--- src/rtl/pipelined_prefix_adder.sv ---
// ---------------------------------------------------------------------------
// pipelined_prefix_adder
//
// Pipelined Kogge-Stone adder/subtractor with a valid/ready handshake on both
// sides. Rank 0 captures the per-bit generate/propagate terms and the
// effective carry-in. The carry-in is folded into the bit-0 generate term.
// Ranks 1..LEVELS each register one prefix level, with spans 1, 2, 4, ...
// The sum is formed combinationally from the last rank. Latency is LEVELS+1
// cycles, and one operation can be accepted per cycle.
//
// Parameters
//   WIDTH   operand/sum width, 2..64 (non-power-of-two allowed)
//   LEVELS  derived as $clog2(WIDTH); a localparam, not overridable
//
// Ports
//   clk        rising-edge clock
//   reset      synchronous, active-high reset
//   in_valid   operand set presented
//   in_ready   block can accept this cycle (low only while the output stalls)
//   in_a/in_b  operands
//   in_cin     carry-in, ignored in subtract mode
//   in_sub     0: A+B+cin   1: A-B (computed as A + ~B + 1)
//   out_valid  result available
//   out_ready  consumer accepts result
//   out_sum    result
//   out_cout   carry-out (add) / no-borrow flag (sub)
//   out_ovf    signed overflow; present only when PFX_ADD_OVF_EN is defined
//
// Optional feature macro: PFX_ADD_OVF_EN
// ---------------------------------------------------------------------------
module pipelined_prefix_adder #(
  parameter int WIDTH = 32
) (
  input  logic             clk,
  input  logic             reset,
  input  logic             in_valid,
  output logic             in_ready,
  input  logic [WIDTH-1:0] in_a,
  input  logic [WIDTH-1:0] in_b,
  input  logic             in_cin,
  input  logic             in_sub,
  output logic             out_valid,
  input  logic             out_ready,
  output logic [WIDTH-1:0] out_sum,
  output logic             out_cout
`ifdef PFX_ADD_OVF_EN
  ,
  output logic             out_ovf
`endif
);

  localparam int LEVELS = $clog2(WIDTH);

  // Rank s holds the state after s prefix levels have been applied.
  logic [LEVELS:0] valid_q;
  logic [LEVELS:0] cin_q;                // effective carry-in, needed for sum bit 0
  logic [WIDTH-1:0] g_q  [0:LEVELS];     // group generate
  logic [WIDTH-1:0] pg_q [0:LEVELS];     // group propagate
  logic [WIDTH-1:0] p_q  [0:LEVELS];     // original per-bit propagate, kept for the sum

  logic [WIDTH-1:0] g_nxt  [1:LEVELS];
  logic [WIDTH-1:0] pg_nxt [1:LEVELS];

  logic             stall;
  logic             accept;
  logic [WIDTH-1:0] b_eff;
  logic             cin_eff;
  logic [WIDTH-1:0] p0;
  logic [WIDTH-1:0] g0;
  logic [WIDTH-1:0] carries;

  // Every rank moves together, so a stalled output freezes the whole pipe.
  // Bubbles are never squeezed out.
  assign stall    = valid_q[LEVELS] && !out_ready;
  assign in_ready = !stall;
  assign accept   = in_valid && in_ready;

  // Rank-0 terms. Subtract mode is A + ~B + 1, so in_cin is overridden.
  // Folding cin into g0[0] makes prefix G[i] the carry out of bit i.
  always_comb begin
    // NOTE: every always_comb output gets a full default first, so no path
    // can leave a value unassigned and infer a latch.
    b_eff   = in_sub ? ~in_b : in_b;
    cin_eff = in_sub | in_cin;
    p0      = in_a ^ b_eff;
    g0      = in_a & b_eff;
    g0[0]   = g0[0] | (p0[0] & cin_eff);
  end

  // Kogge-Stone levels. Bits below the span already hold their final prefix
  // and pass through unchanged.
  always_comb begin
    for (int s = 1; s <= LEVELS; s++) begin
      g_nxt[s]  = g_q[s-1];
      pg_nxt[s] = pg_q[s-1];
      for (int i = (1 << (s - 1)); i < WIDTH; i++) begin
        g_nxt[s][i]  = g_q[s-1][i] | (pg_q[s-1][i] & g_q[s-1][i - (1 << (s - 1))]);
        pg_nxt[s][i] = pg_q[s-1][i] & pg_q[s-1][i - (1 << (s - 1))];
      end
    end
  end

  always_ff @(posedge clk) begin
    if (reset) begin
      valid_q <= '0;
      cin_q   <= '0;
      // NOTE: the datapath ranks are reset too, not just the valid bits,
      // because out_sum/out_cout are driven combinationally from the last
      // rank and must read zero after reset.
      for (int s = 0; s <= LEVELS; s++) begin
        g_q[s]  <= '0;
        pg_q[s] <= '0;
        p_q[s]  <= '0;
      end
    end else if (!stall) begin
      // NOTE: non-blocking assignments, so each rank samples the previous
      // rank's old value and the shift does not collapse in one edge.
      valid_q <= {valid_q[LEVELS-1:0], accept};
      // Data moves only behind a valid slot, so the outputs hold their last
      // result while bubbles pass through.
      if (accept) begin
        g_q[0]   <= g0;
        pg_q[0]  <= p0;
        p_q[0]   <= p0;
        cin_q[0] <= cin_eff;
      end
      for (int s = 1; s <= LEVELS; s++) begin
        if (valid_q[s-1]) begin
          g_q[s]   <= g_nxt[s];
          pg_q[s]  <= pg_nxt[s];
          p_q[s]   <= p_q[s-1];
          cin_q[s] <= cin_q[s-1];
        end
      end
    end
  end

  // The carry into bit i is the prefix generate of bit i-1. Bit 0 uses cin.
  assign carries   = {g_q[LEVELS][WIDTH-2:0], cin_q[LEVELS]};
  assign out_valid = valid_q[LEVELS];
  assign out_sum   = p_q[LEVELS] ^ carries;
  assign out_cout  = g_q[LEVELS][WIDTH-1];

`ifdef PFX_ADD_OVF_EN
  // Signed overflow: the carry into the MSB differs from the carry out of it.
  assign out_ovf = g_q[LEVELS][WIDTH-1] ^ carries[WIDTH-1];
`endif

endmodule

--- config.mk ---
export PLATFORM = asap7
export DESIGN_NAME = pipelined_prefix_adder
export DESIGN_NICKNAME = d
export VERILOG_FILES = /design/src/rtl/pipelined_prefix_adder.sv
export SDC_FILE = /design/constraint.sdc
export NUM_CORES = 1
export LEC_CHECK = 0
export BUFFER_PORTS_ARGS = -buffer_cell BUFx2_ASAP7_75t_R
export CAP_MARGIN = 20
export CORE_UTILIZATION = 40
export CORNER = BC
export DETAILED_ROUTE_END_ITERATION = 8
export PLACE_DENSITY_LB_ADDON = 0.12
export SLEW_MARGIN = 25
export SYNTH_ARGS = -nofsm -noshare
export SYNTH_HDL_FRONTEND = slang
export SYNTH_SLANG_ARGS = --single-unit
--- constraint.sdc ---
# times in ps, capacitances in fF
create_clock -name clk -period 330 [get_ports clk]
set_clock_uncertainty 10 [all_clocks]
set_input_delay 33 -clock clk [delete_from_list [all_inputs] [get_ports clk]]
set_output_delay 33 -clock clk [all_outputs]
set_load 10 [all_outputs]
==> flow_summary.json <==
{
  "clk_latency_ps": 76,
  "synth_top_cell_by_area": "DFFHQNx1",
  "seq_area_frac_synth_pct": 54.6,
  "vias": 14998,
  "cts_sinks": 494,
  "cts_max_level": 1,
  "required_ps": 383,
  "cp_max_fo": 33,
  "ys_ff_latch": 494,
  "syn_nets": 1516,
  "fin_crit_sh_pct": 76.1,
  "critPathSlowestCell": "AND3x1",
  "hold-path-cell-count": 5,
  "crit_chain": "NOR2x2 -> INVx1 -> AND3x1 -> AO32x1 -> BUFx2",
  "pin_count": 105,
  "core_um2": 650,
  "layout_commonest_cell": "DFFHQNx1",
  "synth_compound_area_share_pct": 32.1,
  "reg2reg_to": "g_q[0][7]$_SDFFCE_PN0P_",
  "r2r_slack_ps": 79,
  "synth-simple-area-share_pct": 2.45,
  "end_kind": "flop",
  "dp_hpwl_um": 3900,
  "power_density_mw_per_mm2": 14800,
  "holdPathEnd": "g_q[0][0]$_SDFFCE_PN0P_",
  "tightest_slew_ps": 152,
  "synth_area_leaders": "DFFHQNx1 (55%), OAI22x1 (24%), OA21x2 (5.1%), XOR2x2 (3.9%), XNOR2x2 (1.9%)",
  "yosysTopAreaCellShare_pct": 54.6,
  "most-common-layout-cells": "DFFHQNx1 (494), OAI22x1 (433), BUFx2 (361)",
  "cts_tree": "done",
  "grt_overflow_total": 0,
  "hold_viol_final": 0,
  "drive_gt1_share_pct": 41.0,
  "synth_comb_area_leader": "compound AO/OA/AOI/OAI gates",
  "vias_per_cell": 7.46,
  "grt_max_degree": 38,
  "synth_fa_ha_area_share_pct": 0,
  "leakage_nw": 176,
  "cts_setup_buffers": 0,
  "rows": 94,
  "area_growth_pct": 14.3,
  "synth_cell_types": 22,
  "critPathArrivalTime_ps": 304,
  "ir_drop_uv": 5410,
  "synthCells": 1446,
  "rsz0062_at_grt": "no",
  "cts_buffer_depth": 3,
  "slew_viol_final": 0,
  "antenna_left": 0,
  "worst-path-buf-inv": 2,
  "cts_inserted_buffers": 25,
  "track_usage_pct": 8.04,
  "synth_area_um2": 264,
  "rr_worst_depth": 5,
  "root_buffer": "BUFx8",
  "path_class": "reg2reg",
  "hold_path.startpoint": "in_cin",
  "worst_r2r_startpoint": "valid_q[5]$_SDFFE_PP0N_",
  "setup_ws_ps": 79.0,
  "drt-total-wl_um": 5210,
  "start_util_pct": 40.6,
  "drc_errors": 0,
  "antenna_cells": 0,
  "die_area_um2": 766,
  "fmax_mhz": 3980,
  "final_area_um2": 301,
  "ys.warnings.count": 2,
  "avgSynthCellArea_um2": 0.182,
  "post_drt_wl_per_cell_um": 2.59,
  "dpl_cell_area_um2": 272,
  "setup_tns_ps": 0,
  "critPathTopFamily": "simple AND/OR/NAND/NOR gates",
  "cpPeakStageDelay_ps": 70,
  "start_kind": "flop",
  "setup_viol": 0,
  "status": "finished clean",
  "die_x_um": 27.7,
  "hold_slack_ps": 3.54,
  "grt_first_pass_wirelength_um": 7940,
  "fp.dieH_um": 27.7,
  "dpl_worst_slack_ps": 89.1,
  "cts.repair.resized": 0,
  "max_cap_violations": 0,
  "drtPass1Iterations": 4,
  "grt_pass1_vias": 13868,
  "gp_congestion": 0.548,
  "fin_nets": 1826,
  "slew_headroom_pct": 52.4,
  "hold_path_class": "in2reg",
  "drtIter0Drc": 355,
  "min_period_ps": 251,
  "synth-xor-area-share_pct": 5.84,
  "clk_pin_slew_ps": 18,
  "io_buffers": 104
}
==> worst register-to-register path: cells and delay by family, from the launching register on <==
kind / cells / stage delay [ps]
buffers and inverters: 2 / 40
AOI/OAI and AO/OA: 1 / 49
and+or+nand+nor: 2 / 97
DFF: 1 / 47
==> power breakdown <==
part | switching [mW] | total (mW) | internal (mW)
Clock | 0.786 | 1.74 | 0.958
Sequential | 0.0470 | 2.35 | 2.30
Combinational | 0.176 | 0.360 | 0.184
Total | 1.01 | 4.45 | 3.44
==> registers in the layout, indices dropped and copies added (netlist names) <==
signal	flops
g_q	192
p_q	157
pg_q	133
cin_q	6
valid_q	6
==> Yosys cell counts, drive strengths merged <==
master,n
AO32,31
AND3,1
BUF,119
INV,41
AO21,5
XNOR2,32
NOR2,1
OR3,15
OAI21,31
AO22,2
OAI22,433
OR2,45
XOR2,64
DFFHQN,494
OA21,132
==> cells by family (layout without fill, tap and decap cells) <==
kind of cell / Yosys count / in the layout
XOR/XNOR: 96 / 96
flip-flops: 494 / 494
buffers and inverters: 160 / 488
AO/OA/AOI/OAI: 634 / 634
AND/OR/NAND/NOR: 62 / 62
==> routing by layer <==
metal / wire [um] / up-vias / global-route usage [%]
M6: 0 / 0 / 0
M2: 2460 / 8585 / 20.9
M1: - / 5961 / -
M3: 2470 / 366 / 15.8
M5: 92 / 0 / 1.20
M4: 191 / 86 / 1.21
M7: 0 / - / 0
==> stage by stage <==
step | power [mW] | util, % | cells
global placement | 2.70 | 41.8 | 1713
global route | 4.54 | 46.4 | 2010
CTS | 4.47 | 46.4 | 2010
floorplan | 2.67 | - | 1446
detailed placement | 2.71 | 41.8 | 1713
finish | 4.45 | 46.4 | 2010
==> how the worst max path moves through the flow <==
stage,start,end,slack [ps],depth (start not counted)
2_1_floorplan,valid_q[5]$_SDFFE_PP0N_,pg_q[0][15]$_SDFFCE_PN0P_,134,6
3_3_place_gp,valid_q[5]$_SDFFE_PP0N_,p_q[0][92]$_SDFFCE_PN0P_,92,4
3_5_place_dp,valid_q[5]$_SDFFE_PP0N_,p_q[0][88]$_SDFFCE_PN0P_,89,4
4_1_cts,valid_q[5]$_SDFFE_PP0N_,in_ready,81,3
5_1_grt,valid_q[5]$_SDFFE_PP0N_,p_q[0][72]$_SDFFCE_PN0P_,72,4
6_report,valid_q[5]$_SDFFE_PP0N_,g_q[0][7]$_SDFFCE_PN0P_,79,5
==> timing repair <==
action / CTS / global route
endpoints found under the hold margin: 75 / 0
hold buffers: 252 / 0
setup endpoints to repair: 0 / 0
==> final cells by class <==
class,instances,area [um2]
timing repair buffer,402,30.7
inverter,41,1.81
clock buffer,40,11.1
clock inverter,5,0.423
sequential,494,144
fill,3009,348
multi-input combinational,792,106
tap,236,6.88
Note: power is estimated with default switching activity, not from simulation.
